`src/rtl/ubc_pkg.sv`:
```
// Shared types and helpers for the universal-binary-counter PWM stage.
package ubc_pkg;

  typedef enum logic [1:0] {
    PWM_IDLE = 2'd0,
    PWM_SYNC = 2'd1,
    PWM_RUN  = 2'd2
  } pwm_state_t;

  // Limit a requested duty to the full-period value 2^n.
  function automatic logic [31:0] clamp_duty(input logic [31:0] duty, input int n);
    logic [31:0] lim;
    lim = 32'd1 << n;
    return (duty > lim) ? lim : duty;
  endfunction

endpackage

```
`src/rtl/ubc_duty_shadow.sv`:
```
// Double-buffered duty/polarity: writes land in pend, the boundary commit moves
// pend into the active compare value together with the sampled polarity.
module ubc_duty_shadow #(
  parameter int   N        = 4,
  parameter logic POL_INIT = 1'b1
) (
  input  logic       clk,
  input  logic       rst,
  input  logic [N:0] duty_in,
  input  logic       duty_wr,
  input  logic       pol,
  input  logic       commit,
  output logic [N:0] active,
  output logic       pol_act,
  output logic       duty_pend
);
  import ubc_pkg::*;

  localparam int DW = N + 1;

  logic [DW-1:0] pend_r;
  logic [DW-1:0] active_r;
  logic          pol_act_r;
  logic          duty_pend_r;
  logic [DW-1:0] clamped_s;

  // Clamp the incoming request to 2^N before it is buffered.
  always_comb begin
    clamped_s = DW'(clamp_duty(32'(duty_in), N));
  end

  // A write coinciding with the commit still commits the old pend and leaves
  // the new value pending for the following boundary.
  always_ff @(posedge clk or posedge rst) begin
    if (rst) begin
      pend_r      <= '0;
      active_r    <= '0;
      pol_act_r   <= POL_INIT;
      duty_pend_r <= 1'b0;
    end else begin
      if (duty_wr) begin
        pend_r <= clamped_s;
      end
      if (commit) begin
        active_r  <= pend_r;
        pol_act_r <= pol;
      end
      if (duty_wr) begin
        duty_pend_r <= 1'b1;
      end else if (commit) begin
        duty_pend_r <= 1'b0;
      end
    end
  end

  assign active    = active_r;
  assign pol_act   = pol_act_r;
  assign duty_pend = duty_pend_r;

endmodule

```
`src/rtl/ubc_pwm_stage.sv`:
```
// PWM stage driven by the binary counter: sync-to-boundary FSM, registered
// compare output, period tick and saturating completed-period counter.
module ubc_pwm_stage #(
  parameter int   N        = 4,
  parameter int   PCNT_W   = 8,
  parameter logic POL_INIT = 1'b1
) (
  input  logic              clk,
  input  logic              rst,
  input  logic              en,
  input  logic [N-1:0]      q,
  input  logic              max,
  input  logic              min,
  input  logic              up,
  input  logic [N:0]        duty_in,
  input  logic              duty_wr,
  input  logic              pol,
  output logic              pwm_out,
  output logic              period_tick,
  output logic              duty_pend,
  output logic              running,
  output logic [PCNT_W-1:0] period_cnt
);
  import ubc_pkg::*;

  pwm_state_t        state_r;
  logic              pwm_r;
  logic              tick_r;
  logic              running_r;
  logic [PCNT_W-1:0] pcnt_r;
  logic              boundary_s;
  logic              commit_s;
  logic              compare_s;
  logic [N:0]        active_s;
  logic              pol_act_s;

  ubc_duty_shadow #(.N(N), .POL_INIT(POL_INIT)) u_shadow (
    .clk       (clk),
    .rst       (rst),
    .duty_in   (duty_in),
    .duty_wr   (duty_wr),
    .pol       (pol),
    .commit    (commit_s),
    .active    (active_s),
    .pol_act   (pol_act_s),
    .duty_pend (duty_pend)
  );

  // Period boundary depends on count direction; q is zero-extended so that
  // active = 2^N compares true for every count.
  always_comb begin
    boundary_s = (up & max) | (~up & min);
    commit_s   = boundary_s & (state_r != PWM_IDLE);
    compare_s  = ({1'b0, q} < active_s) ? pol_act_s : ~pol_act_s;
  end

  // Sequencer with registered pwm/tick/running/period outputs.
  always_ff @(posedge clk or posedge rst) begin
    if (rst) begin
      state_r   <= PWM_IDLE;
      pwm_r     <= ~POL_INIT;
      tick_r    <= 1'b0;
      running_r <= 1'b0;
      pcnt_r    <= '0;
    end else begin
      case (state_r)
        PWM_IDLE: begin
          pwm_r  <= ~pol_act_s;
          tick_r <= 1'b0;
          if (en) begin
            state_r <= PWM_SYNC;
          end
        end
        PWM_SYNC: begin
          pwm_r  <= ~pol_act_s;
          tick_r <= 1'b0;
          if (!en) begin
            state_r <= PWM_IDLE;
          end else if (boundary_s) begin
            state_r   <= PWM_RUN;
            running_r <= 1'b1;
            pcnt_r    <= '0;
          end
        end
        PWM_RUN: begin
          if (!en) begin
            state_r   <= PWM_IDLE;
            running_r <= 1'b0;
            pwm_r     <= ~pol_act_s;
            tick_r    <= 1'b0;
          end else begin
            pwm_r  <= compare_s;
            tick_r <= boundary_s;
            if (boundary_s && (pcnt_r != {PCNT_W{1'b1}})) begin
              pcnt_r <= pcnt_r + PCNT_W'(1);
            end
          end
        end
        default: begin
          state_r   <= PWM_IDLE;
          pwm_r     <= ~pol_act_s;
          tick_r    <= 1'b0;
          running_r <= 1'b0;
        end
      endcase
    end
  end

  assign pwm_out     = pwm_r;
  assign period_tick = tick_r;
  assign running     = running_r;
  assign period_cnt  = pcnt_r;

endmodule

```
`config.mk`:
```
export PLATFORM = ihp-sg13g2
export DESIGN_NAME = ubc_pwm_stage
export DESIGN_NICKNAME = d
export VERILOG_FILES = /design/src/rtl/ubc_pkg.sv /design/src/rtl/ubc_duty_shadow.sv /design/src/rtl/ubc_pwm_stage.sv
export SDC_FILE = /design/constraint.sdc
export NUM_CORES = 1
export LEC_CHECK = 0
export CORE_ASPECT_RATIO = 1.4
export CORE_MARGIN = 35
export CORE_UTILIZATION = 35
export DETAILED_ROUTE_END_ITERATION = 10
export DONT_BUFFER_PORTS = 1
export GPL_ROUTABILITY_DRIVEN = 1
export HOLD_SLACK_MARGIN = 0.02
export PLACE_DENSITY_LB_ADDON = 0.12
export SYNTH_ARGS = -nofsm -noshare
export SYNTH_HDL_FRONTEND = slang
export SYNTH_HIERARCHICAL = 1
export SYNTH_SLANG_ARGS = --single-unit
```
`constraint.sdc`:
```
create_clock -name clk -period 1.16 [get_ports clk]
set_input_delay 0.058 -clock clk [delete_from_list [all_inputs] [get_ports clk]]
set_output_delay 0.058 -clock clk [all_outputs]
set_load 0.03 [all_outputs]
```
After elaboration in Yosys (flattened, before gate mapping)
Cells that the tools add are included.
{"block": "totals", "n_memories": 0, "romBits": 0, "ram_bits": 0, "ff_bits": 25, "out_inout_bits": 12, "latchBits": 0, "word_cells": 59, "input_bits": 17}
{"block": "classes", "n_mul": 0, "n_bitwise": 7, "n_eq_ne": 10, "add_sub_neg": 1, "div_mod_pow": 0, "n_lt_le_gt_ge": 2, "n_reduce_logical": 8, "mux": 22, "shift": 0}
{"operator": "2-to-1 mux 8 bit", "n": 4}
{"operator": "case mux 8 bit (2 select lines)", "n": 1}
{"operator": "inequality test 2 bit, second input constant", "n": 6}
{"operator": "2-to-1 mux 1 bit", "n": 10}
{"operator": "adder 8 x 1 -> 8 bit, second input constant", "n": 1}
{"operator": "2-to-1 mux 2 bit", "n": 4}
{"operator": "inequality test 8 bit, second input constant", "n": 1}
{"operator": "case mux 2 bit (3 select lines)", "n": 1}
{"operator": "nonzero test 2 bit", "n": 3}
{"operator": "greater-than comparator 5 bit, second input constant", "n": 1}
{"operator": "< comparator 4 x 5 -> 1 bit", "n": 1}
{"operator": "2-to-1 mux 5 bit", "n": 1}
{"operator": "AND reduction 5 bit", "n": 1}
{"operator": "AND reduction 4 bit", "n": 1}
{"operator": "bitwise AND 1 bit", "n": 3}
{"operator": "inequality test 3 bit, second input constant", "n": 1}
{"operator": "inverter 1 bit", "n": 3}
{"operator": "case mux 1 bit (3 select lines)", "n": 1}
{"operator": "AND reduction 3 bit", "n": 1}
{"operator": "== test 2 x 1 -> 1 bit, second input constant", "n": 1}
{"operator": "== test 2 bit, second input constant", "n": 1}
{"operator": "logical NOT 2 bit", "n": 1}
{"operator": "logical AND 1 bit", "n": 1}
{"operator": "bitwise OR 1 bit", "n": 1}

Logic depth before layout (Yosys ltp)
Gate-level depths: netlist of run 1.
{"block": "logic_depth", "word_depth": 7, "ltp_mapped": 7, "depth_no_buf": 5}

Modules after synthesis
The synthesis of run 1 kept the hierarchy.
{"mod": "ubc_pwm_stage", "cells_each": 105, "seq_area_each_um2": 636.9, "n_inst": 1, "area_each_um2": 1563.9}
{"mod": "ubc_duty_shadow", "cells_each": 34, "seq_area_each_um2": 587.9, "n_inst": 1, "area_each_um2": 869.1}

Worst setup path before layout of run 1
Ideal clock, no wire load.
{"block": "synth_path", "path_kind": "reg2reg", "start": "register pcnt_r[3], in the netlist period_cnt[3]", "end": "register pcnt_r[3], in the netlist period_cnt[3]", "stages_incl_launch_ff": 5, "period_less_slack_ns": 1.013, "path_buffers": 0, "arrival_time_ns": 0.894, "t_required_ns": 1.042, "slack_ns": 0.147, "setup_time_ns": 0.118, "cell_sequence": "dfrbpq_1 nand4_1 o21ai_1 a21o_1 a21o_1"}
{"block": "synth_between", "elab_chain_cells": 4, "word_cells_on_any_way": 8, "cone_classes": "add/sub: 1; eq/ne: 2; mux: 3; reduce/logical: 2"}
{"element": "start, declared", "line_no": "ubc_pwm_stage.sv:30", "text": "logic [PCNT_W-1:0] pcnt_r;"}
{"element": "start signal, assigned", "line_no": "ubc_pwm_stage.sv:95", "text": "pcnt_r <= pcnt_r + PCNT_W'(1);"}
{"element": "adder 8 x 1 -> 8 bit or inequality test 8 bit (tied branches)", "line_no": "ubc_pwm_stage.sv:95, ubc_pwm_stage.sv:94"}
{"element": "2-to-1 mux 8 bit or logical AND 1 bit (tied branches)", "line_no": "ubc_pwm_stage.sv:94", "text": "if (boundary_s && (pcnt_r != {PCNT_W{1'b1}})) begin"}
{"element": "2-to-1 mux 8 bit or inequality test 2 bit (tied branches)"}
{"element": "case mux 8 bit (2 select lines) or AND reduction 5 bit (tied branches)"}
Parallel ways exist; a longest one is shown, timed or not. The select of a mux whose other input is x is not followed.
A chain may end at the register's enable or synchronous reset.

Final worst setup path of run 1
{"block": "layout_path", "start": "register pcnt_r[0], in the netlist period_cnt[0]", "end": "register pcnt_r[3], in the netlist period_cnt[3]"}
Same word-level chain as after synthesis.

==> results of run 1 <==
what timing repair did:
item	in CTS	in global routing
setup buffers	0	1
gates resized for setup	0	1
endpoints found under the setup margin	0	4
hold endpoints to repair	9	1
hold buffers	8	1
path summary, 6_finish.rpt:
kind | cells past startpoint | slack (ns) | startpoint | to
hold / removal | 2 | 0.05 | en | period_tick$_DFF_PP0_
hold reg to reg | 1 | 0.31 | u_shadow/pend_r[0]$_DFFE_PP0P_ | u_shadow/active[0]$_DFFE_PP0P_
setup reg to reg | 4 | 0.07 | period_cnt[0]$_DFFE_PP0P_ | period_cnt[3]$_DFFE_PP0P_
setup / recovery | 4 | 0.07 | period_cnt[0]$_DFFE_PP0P_ | period_cnt[3]$_DFFE_PP0P_
min in group asynchronous | 1 | 0.08 | rst | u_shadow/active[0]$_DFFE_PP0P_
max in group asynchronous | 2 | 0.72 | rst | period_cnt[0]$_DFFE_PP0P_
synth_stat cells:
| master | n | share of area (%) |
|---|---|---|
| a22oi_1 | 3 | 1.3 |
| o21ai_1 | 12 | 4.5 |
| nor2_1 | 2 | 0.60 |
| nand3b_1 | 6 | 3.1 |
| and3_1 | 1 | 0.52 |
| mux2_2 | 1 | 0.82 |
| nor4_2 | 1 | 0.89 |
| a21o_1 | 12 | 6.3 |
| a21oi_1 | 8 | 3.0 |
| inv_1 | 13 | 2.9 |
| nor2b_1 | 10 | 3.7 |
| dfrbpq_1 | 25 | 50 |
| nor2b_2 | 1 | 0.52 |
| buf_2 | 2 | 0.75 |
| and2_1 | 3 | 1.1 |
| buf_8 | 2 | 1.9 |
| nand2b_1 | 8 | 3.0 |
| and4_1 | 4 | 2.4 |
| nor3_1 | 1 | 0.37 |
| nand3_1 | 5 | 1.9 |
| or2_1 | 1 | 0.37 |
| mux2_1 | 8 | 6.0 |
| nand2_1 | 5 | 1.5 |
| nand4_1 | 5 | 2.2 |
registers in the layout (all words and copies together), names as in the netlist:
signal,count
pwm_out,1
u_shadow/pol_act,1
running,1
state_r,2
period_cnt,8
u_shadow/active,5
u_shadow/pend_r,5
u_shadow/duty_pend,1
period_tick,1
critical path, stage by stage, from the launching register on:
cell	delay, ns
dfrbpq_1	0.25
nand4_1	0.18
o21ai_1	0.22
a21o_1	0.21
a21o_1	0.13
area by class of cell:
| cell class | instances | area (µm²) | area share [%] |
|---|---|---|---|
| flip-flops and latches | 25 | 1220 | 44.8 |
| multi-input cells | 97 | 1080 | 39.4 |
| repair buffers | 26 | 272 | 9.95 |
| clock buffers | 5 | 72.6 | 2.65 |
| inverters | 13 | 70.8 | 2.59 |
| clock inverters | 3 | 16.3 | 0.597 |
metal layers:
metal / vias to the layer above / GRT usage (%) / wire length [µm]
Metal5: - / 0 / 0
Metal2: 479 / 8.62 / 3210
Metal4: 0 / 0 / 73
Metal1: 565 / - / -
Metal3: 17 / 4.17 / 1970
power groups by stage:
stage | Combinational [µW] | Clock (µW) | Sequential, µW
final | 403 | 364 | 1480
after CTS | 405 | 380 | 1490
after floorplan | 228 | 0 | 1550
after detailed placement | 383 | 0 | 1510
after global placement | 376 | 0 | 1500
after global routing | 442 | 417 | 1500
through the flow:
stage / instances / utilization (%) / hold slack (ns)
global placement: 151 / 37.5 / 0.156
detailed placement: 151 / 37.5 / 0.160
finish: 169 / 41.3 / 0.0535
CTS: 167 / 40.8 / 0.0255
floorplan: 139 / - / 0.144
global route: 169 / 41.3 / 0.0468
logic make-up after synthesis:
logic type             count (synthesis)  share of synthesized area [%]
AOI/OAI and AO/OA                     35                           15.1
buffers and inverters                 17                           5.59
DFF                                   25                           50.3
muxes                                  9                           6.79
and+or+nand+nor                       53                           22.2
==> flow_metrics.env, run 1 <==
export IMPL_combPwrFrac_pct=17.9
export IMPL_status="finished clean"
export IMPL_grt_setup_unrepaired="no"
export IMPL_place_hpwl_mm=4.18
export IMPL_syn_inst=139
export IMPL_final_common_cell="dfrbpq_1"
export IMPL_mostFrequentLayoutCells="dfrbpq_1 (25), inv_1 (16), buf_1 (16)"
export IMPL_drv_cap=0
export IMPL_start_kind="register"
export IMPL_num_vias=1061
export IMPL_post_route_drc_count=0
export IMPL_fin_skew_ns=0.00472
export IMPL_placed_area_um2=2490
export IMPL_first_iter_violations=39
export IMPL_ys_seq_area_share_pct=50.3
export IMPL_switching_share_pct=23.8
export IMPL_path_class="reg -> reg"
export IMPL_cellLeakagePower_uw=0.255
export IMPL_wire_per_inst_um=31.1
export IMPL_die_w_um=140
export IMPL_io_buffers=0
export IMPL_syn_nets=156
export IMPL_power_switching_uw=535
export IMPL_area_delta_synth_final_pct=12.4
export IMPL_pwr_share_seq_pct=66.0
export IMPL_clock_sinks=25
export IMPL_fin_nets=185
export IMPL_grt_ovfl_total=0
export IMPL_start_util_pct=36.7
export IMPL_min_period_ns=1.09
export IMPL_grt_pass1_vias=1070
export IMPL_crit_path_end_kind="register"
export IMPL_die_y_um=169
export IMPL_synth_distinct_cells=24
export IMPL_powerDensity_nw_per_um2=823
export IMPL_antenna_found_initial=0
export IMPL_p_clk_share_pct=16.2
export IMPL_vdd_drop_max_v=0.00543
export IMPL_worstMarginPinSlew_ns=0.259
export IMPL_cts_path_max_buffers=2
export IMPL_grt_use_total_pct=3.08
export IMPL_gp_congestion=0.494
export IMPL_htreeDepth=2
export IMPL_ant_nets=0
export IMPL_nFillCells=416
export IMPL_cts_root_buffer_cell="buf_4"
export IMPL_clk_pin_slew_worst_paths_ns=0.05
export IMPL_synth_seq_cells=25
export IMPL_drt_pass1_iterations=4
export IMPL_fin_area_um2=2730
export IMPL_wirelength_mm=5.25
export IMPL_power_uw=2250
export IMPL_grt_max_degree=9
export IMPL_netlist_area_um2=2430
export IMPL_io_pins=29
export IMPL_dieArea_um2=23700
export IMPL_hold_path_class="in -> reg"
export IMPL_slew_violations=0
export IMPL_taps=0
export IMPL_finalSetupViolCount=0
export IMPL_relSlewSlack_pct=89.7
export IMPL_synth_area_per_cell_um2=17.5
export IMPL_n_antenna_cell=0
export IMPL_worst_endpoint_arrival_ns=1.17
export IMPL_grt_pass1_wl_mm=7.88
export IMPL_drv_fanout=0
export IMPL_core_um2=6620
export IMPL_required_ns=1.24
export IMPL_p_int_uw=1720
export IMPL_cts_made_buffers=5
export IMPL_fin_crit_sh_pct=94.1
export IMPL_worst_slack_ns=0.0689
export IMPL_critPathMaxFanout=5
export IMPL_hold_viol=0
export IMPL_cts_tree="done"
export IMPL_via_per_inst=6.28
export IMPL_finalSetupTns_ns=0
export IMPL_clk_latency_ns=0.20
export IMPL_clock_fmax_mhz=917
export IMPL_drive_above_1_share_pct=5.92
export IMPL_placementRows=25
export IMPL_synth_warnings=4
export IMPL_dp_slack_ns=0.0829
No activity file was read; power rests on OpenSTA's default activity.
==> run 2: changes to the inputs <==
--- a/config.mk
+++ b/config.mk
@@ -5,14 +5,14 @@
 export SDC_FILE = /design/constraint.sdc
 export NUM_CORES = 1
 export LEC_CHECK = 0
-export CORE_ASPECT_RATIO = 1.4
 export CORE_MARGIN = 35
-export CORE_UTILIZATION = 35
+export CORE_UTILIZATION = 50
 export DETAILED_ROUTE_END_ITERATION = 10
 export DONT_BUFFER_PORTS = 1
 export GPL_ROUTABILITY_DRIVEN = 1
 export HOLD_SLACK_MARGIN = 0.02
 export PLACE_DENSITY_LB_ADDON = 0.12
+export RECOVER_POWER = 25
 export SYNTH_ARGS = -nofsm -noshare
 export SYNTH_HDL_FRONTEND = slang
 export SYNTH_HIERARCHICAL = 1
==> run 2 against run 1 <==
Effect of this change:
- global-route usage increased by 0.12 points
- register-to-register slack improved by 0.04 ns
- via count rose by 1.5%
- sequential share of layout area grew 0.36 points
- worst setup slack better by 0.041 ns
- worst hold slack got worse by 0.020 ns
- routed wire length decreased by 12%
- combinational power shrank 2%
- first-iteration DRC count is 64% higher
- final cell count is 1.2% lower
- highest routed layer unchanged
==> flow_metrics.env, run 2 (synthesized netlist as in run 1, its figures left out) <==
export IMPL_status="finished clean"
export IMPL_start_kind="register"
export IMPL_antenna_found_initial=0
export IMPL_place_hpwl_mm=3.70
export IMPL_relSlewSlack_pct=89.3
export IMPL_cellLeakagePower_uw=0.125
export IMPL_vdd_drop_max_v=0.00805
export IMPL_drt_pass1_iterations=4
export IMPL_worst_endpoint_arrival_ns=1.13
export IMPL_grt_ovfl_total=0
export IMPL_clock_fmax_mhz=952
export IMPL_grt_pass1_wl_mm=6.83
export IMPL_start_util_pct=54.4
export IMPL_use_metal2_pct=7.14
export IMPL_use_metal3_pct=5.77
export IMPL_grt_pass1_vias=1082
export IMPL_taps=0
export IMPL_worst_slack_ns=0.110
export IMPL_io_buffers=0
export IMPL_n_antenna_cell=0
export IMPL_slew_violations=0
export IMPL_dp_slack_ns=0.137
export IMPL_ant_nets=0
export IMPL_slowest_delay_ns=0.24
export IMPL_crit_path_frequent_cell="a21o_1"
export IMPL_placedCellCount=150
export IMPL_largest_reg_flops=8
export IMPL_post_route_drc_count=0
export IMPL_min_from="en"
export IMPL_gp_congestion=0.487
export IMPL_finalSetupTns_ns=0
export IMPL_core_um2=4470
export IMPL_drv_cap=0
export IMPL_cts_setup_buffers=0
export IMPL_worstMarginPinSlew_ns=0.269
export IMPL_die_y_um=140
export IMPL_area_delta_synth_final_pct=11.5
export IMPL_clock_sinks=25
export IMPL_grt_max_degree=9
export IMPL_cts_root_buffer_cell="buf_4"
export IMPL_drv_fanout=0
export IMPL_first_iter_violations=64
export IMPL_grt_busiest_layer="Metal2"
export IMPL_min_period_ns=1.05
export IMPL_rrSetupSlack_ns=0.11
export IMPL_via_per_inst=6.45
export IMPL_path_class="reg -> reg"
export IMPL_cts_tree="done"
export IMPL_crit_chain="nor2b_1 -> o21ai_1 -> a21o_1 -> a21o_1"
export IMPL_hold_viol=0
export IMPL_cts_made_buffers=5
export IMPL_io_pins=29
export IMPL_r2r_start="state_r[0]$_DFFE_PP0P_"
export IMPL_final_common_cell="dfrbpq_1"
export IMPL_instances_no_fill=167
export IMPL_finalSetupViolCount=0
export IMPL_powerDensity_nw_per_um2=820
export IMPL_dieArea_um2=19500
export IMPL_wire_per_inst_um=27.7
export IMPL_die_w_um=140
export IMPL_startpoint="state_r[0]$_DFFE_PP0P_"
export IMPL_crit_path_end_kind="register"
export IMPL_critPathMaxFanout=7
export IMPL_fin_crit_sh_pct=90.5
export IMPL_grt_setup_unrepaired="no"
export IMPL_placementRows=17
export IMPL_drive_above_1_share_pct=4.79
export IMPL_wirelength_mm=4.63
export IMPL_fin_nets=183
export IMPL_required_ns=1.24
export IMPL_global_route_usage_metal4_pct=0
export IMPL_fin_skew_ns=0.00188
export IMPL_clk_pin_slew_worst_paths_ns=0.05
export IMPL_cts_resized=0
export IMPL_num_vias=1077
export IMPL_hold_path_class="in -> reg"
export IMPL_clk_latency_ns=0.19
export IMPL_mostFrequentLayoutCells="dfrbpq_1 (25), inv_1 (16), buf_1 (15)"
export IMPL_htreeDepth=2
export IMPL_grt_use_total_pct=3.20
export IMPL_cts_path_max_buffers=2
export IMPL_critPathSlowestCell="nor2b_1"
[run 2: worst paths after layout]
check / end / depth (start not counted)
max in group asynchronous: state_r[0]$_DFFE_PP0P_ / 2
worst max register to register: period_cnt[3]$_DFFE_PP0P_ / 4
worst min-delay path: period_tick$_DFF_PP0_ / 2
worst max-delay path: period_cnt[3]$_DFFE_PP0P_ / 4
min in group asynchronous: period_cnt[7]$_DFFE_PP0P_ / 1
worst min register to register: u_shadow/active[2]$_DFFE_PP0P_ / 1
[run 2: through the flow]
stage / utilization, % / total power [µW] / cell area [µm²] / hold WS (ns)
after global placement: 55.4 / 1870 / 2480 / 0.162
after global routing: 60.6 / 2310 / 2710 / 0.0369
after floorplan: - / 1770 / 2430 / 0.144
final: 60.6 / 2220 / 2710 / 0.0333
after CTS: 60.3 / 2240 / 2700 / 0.0283
after detailed placement: 55.4 / 1880 / 2480 / 0.159
[run 2: cell type report]
cell class / count / area, µm²
fill: 232 / 1760
sequential: 25 / 1220
multi-input combinational: 97 / 1070
timing repair buffer: 24 / 256
clock buffer: 5 / 72.6
inverter: 13 / 70.8
clock inverter: 3 / 16.3
[run 2: repair_timing]
action | 4_1_cts | 5_1_grt
hold buffers | 8 | 1
endpoints found under the hold margin | 9 | 1
setup endpoints to repair | 0 | 0
[run 2: layer usage]
metal | wire length [µm] | vias up
Metal1 | - | 564
Metal2 | 2290 | 490
Metal3 | 2250 | 23
Metal4 | 94 | 0
Metal5 | 0 | -
[run 2: critical path, delay by kind of cell, from the launching register on]
family | cells | cell delay [ns]
compound gates | 3 | 0.49
simple gates | 1 | 0.24
flops | 1 | 0.22
[run 2: power by group]
part	internal, µW	switching [µW]
Combinational	171	221
Sequential	1370	108
Clock	167	182
Total	1710	511
==> run 3: changes to the inputs <==
--- a/config.mk
+++ b/config.mk
@@ -5,13 +5,14 @@
 export SDC_FILE = /design/constraint.sdc
 export NUM_CORES = 1
 export LEC_CHECK = 0
+export CORE_ASPECT_RATIO = 0.8
 export CORE_MARGIN = 35
 export CORE_UTILIZATION = 50
 export DETAILED_ROUTE_END_ITERATION = 10
 export DONT_BUFFER_PORTS = 1
 export GPL_ROUTABILITY_DRIVEN = 1
 export HOLD_SLACK_MARGIN = 0.02
-export PLACE_DENSITY_LB_ADDON = 0.12
+export PLACE_DENSITY = 0.74
 export RECOVER_POWER = 25
 export SYNTH_ARGS = -nofsm -noshare
 export SYNTH_HDL_FRONTEND = slang
==> run 3 against run 2 <==
Effect of this change:
- first-iteration DRC count fell by 4.7%
- largest cell class unchanged
- die area is 0.31% higher
- clock skew increased by 0.0039 ns
- non-clock buffer count is 2 lower
==> flow_metrics.env, run 3 (synthesized netlist as in run 1, its figures left out) <==
export IMPL_status="finished clean"
export IMPL_power_switching_uw=538
export IMPL_finalSetupTns_ns=0
export IMPL_io_pins=29
export IMPL_nFillCells=243
export IMPL_grt_setup_unrepaired="no"
export IMPL_placed_area_um2=2470
export IMPL_critPathMaxFanout=7
export IMPL_clk_latency_ns=0.20
export IMPL_p_clk_share_pct=16.1
export IMPL_min_period_ns=1.07
export IMPL_regArea_um2=1220
export IMPL_core_um2=4410
export IMPL_cts_setup_buffers=0
export IMPL_num_vias=1112
export IMPL_grt_max_degree=9
export IMPL_fin_area_um2=2690
export IMPL_switching_share_pct=23.9
export IMPL_grt_pass1_wl_mm=7.93
export IMPL_whs_ns=0.0391
export IMPL_fin_crit_sh_pct=92.3
export IMPL_via_per_inst=6.74
export IMPL_dieArea_um2=19600
export IMPL_start_util_pct=55.2
export IMPL_io_buffers=0
export IMPL_fin_nets=181
export IMPL_antenna_found_initial=0
export IMPL_gp_congestion=0.502
export IMPL_p_int_uw=1710
export IMPL_clk_pin_slew_worst_paths_ns=0.05
export IMPL_cts_root_buffer_cell="buf_4"
export IMPL_drv_cap=0
export IMPL_required_ns=1.23
export IMPL_mostFrequentLayoutCells="dfrbpq_1 (25), inv_1 (16), buf_1 (14)"
export IMPL_hold_depth=2
export IMPL_instances_no_fill=165
export IMPL_finalSetupViolCount=0
export IMPL_ant_nets=0
export IMPL_hold_end="u_shadow/pend_r[0]$_DFFE_PP0P_"
export IMPL_place_hpwl_mm=4.07
export IMPL_clock_fmax_mhz=934
export IMPL_slew_violations=0
export IMPL_drt_pass1_iterations=4
export IMPL_min_from="duty_in[4]"
export IMPL_htreeDepth=2
export IMPL_pwr_share_seq_pct=66.6
export IMPL_fin_skew_ns=0.00581
export IMPL_cts_path_max_buffers=2
export IMPL_vdd_drop_max_v=0.00910
export IMPL_grt_pass1_vias=1147
export IMPL_powerDensity_nw_per_um2=835
export IMPL_crit_path_end_kind="register"
export IMPL_utilization_pct=61.1
export IMPL_path_class="reg -> reg"
export IMPL_largest_reg_flops=8
export IMPL_rrSetupSlack_ns=0.09
export IMPL_cts_tree="done"
export IMPL_first_iter_violations=61
export IMPL_die_y_um=132
export IMPL_cts_made_buffers=5
export IMPL_worst_endpoint_arrival_ns=1.15
export IMPL_die_w_um=148
export IMPL_hold_viol=0
export IMPL_placementRows=15
export IMPL_post_route_drc_count=0
export IMPL_taps=0
export IMPL_wirelength_mm=5.27
export IMPL_worst_r2r_path_depth=4
export IMPL_area_delta_synth_final_pct=10.7
export IMPL_combPwrFrac_pct=17.3
export IMPL_drv_fanout=0
export IMPL_cellLeakagePower_uw=0.119
export IMPL_relSlewSlack_pct=90.9
export IMPL_wire_per_inst_um=31.9
export IMPL_worstMarginPinSlew_ns=0.229
export IMPL_start_kind="register"
export IMPL_drive_above_1_share_pct=5.45
export IMPL_clock_sinks=25
export IMPL_n_antenna_cell=0
export IMPL_placedCellCount=149
export IMPL_multi_input_area_um2=1080
export IMPL_hold_path_class="in -> reg"
export IMPL_reg2reg_to="period_cnt[6]$_DFFE_PP0P_"
export IMPL_final_common_cell="dfrbpq_1"
export IMPL_grt_ovfl_total=0
export IMPL_r2r_start="period_cnt[2]$_DFFE_PP0P_"
export IMPL_grt_use_total_pct=3.65
## run 3: per-stage QoR
step                worst slack [ns]  power, µW
floorplan                      0.147       1770
global placement               0.180       1860
detailed placement            0.0753       1890
CTS                           0.0481       2260
global route                  0.0237       2330
finish                        0.0889       2250
## run 3: worst max-delay path, cell delays in order (launching register included)
cell,delay [ns]
dfrbpq_1,0.25
nand4_1,0.18
o21ai_1,0.21
a21o_1,0.20
a21o_1,0.13
## run 3: area by class of cell
class,count,share of cell area [%]
multi-input cells,97,40.0
clock inverters,3,0.606
flip-flops and latches,25,45.5
repair buffers,22,8.63
inverters,13,2.63
clock buffers,5,2.70
## run 3: per-layer routing
layer / wire [µm] / up-vias / share of wire (%) / GRT usage, %
Metal5: 0 / - / 0 / 0
Metal4: 106 / 0 / 2.0 / 0
Metal3: 2530 / 20 / 48 / 6.41
Metal2: 2630 / 535 / 50 / 8.35
Metal1: - / 557 / - / -
## run 3: worst max-delay path by stage
stage | from | to | slack [ns] | cells past startpoint
3_3_place_gp | period_cnt[2]$_DFFE_PP0P_ | period_cnt[3]$_DFFE_PP0P_ | 0.18 | 4
2_1_floorplan | period_cnt[3]$_DFFE_PP0P_ | period_cnt[3]$_DFFE_PP0P_ | 0.15 | 4
6_report | period_cnt[2]$_DFFE_PP0P_ | period_cnt[6]$_DFFE_PP0P_ | 0.09 | 4
4_1_cts | state_r[1]$_DFFE_PP0P_ | period_cnt[6]$_DFFE_PP0P_ | 0.05 | 4
3_5_place_dp | state_r[1]$_DFFE_PP0P_ | period_cnt[3]$_DFFE_PP0P_ | 0.08 | 4
5_1_grt | period_cnt[0]$_DFFE_PP0P_ | period_cnt[6]$_DFFE_PP0P_ | 0.02 | 4
## run 3: power groups by stage
stage / Sequential (µW) / Clock [µW] / Combinational [µW]
2_1_floorplan: 1550 / 0 / 228
3_3_place_gp: 1510 / 0 / 358
3_5_place_dp: 1510 / 0 / 372
4_1_cts: 1500 / 367 / 394
5_1_grt: 1510 / 392 / 427
6_report: 1500 / 363 / 389
## run 3: what timing repair did
action | CTS | global route
gates resized for setup | 0 | 1
setup endpoints to repair | 0 | 7
hold endpoints to repair | 9 | 0
hold buffers | 8 | 0
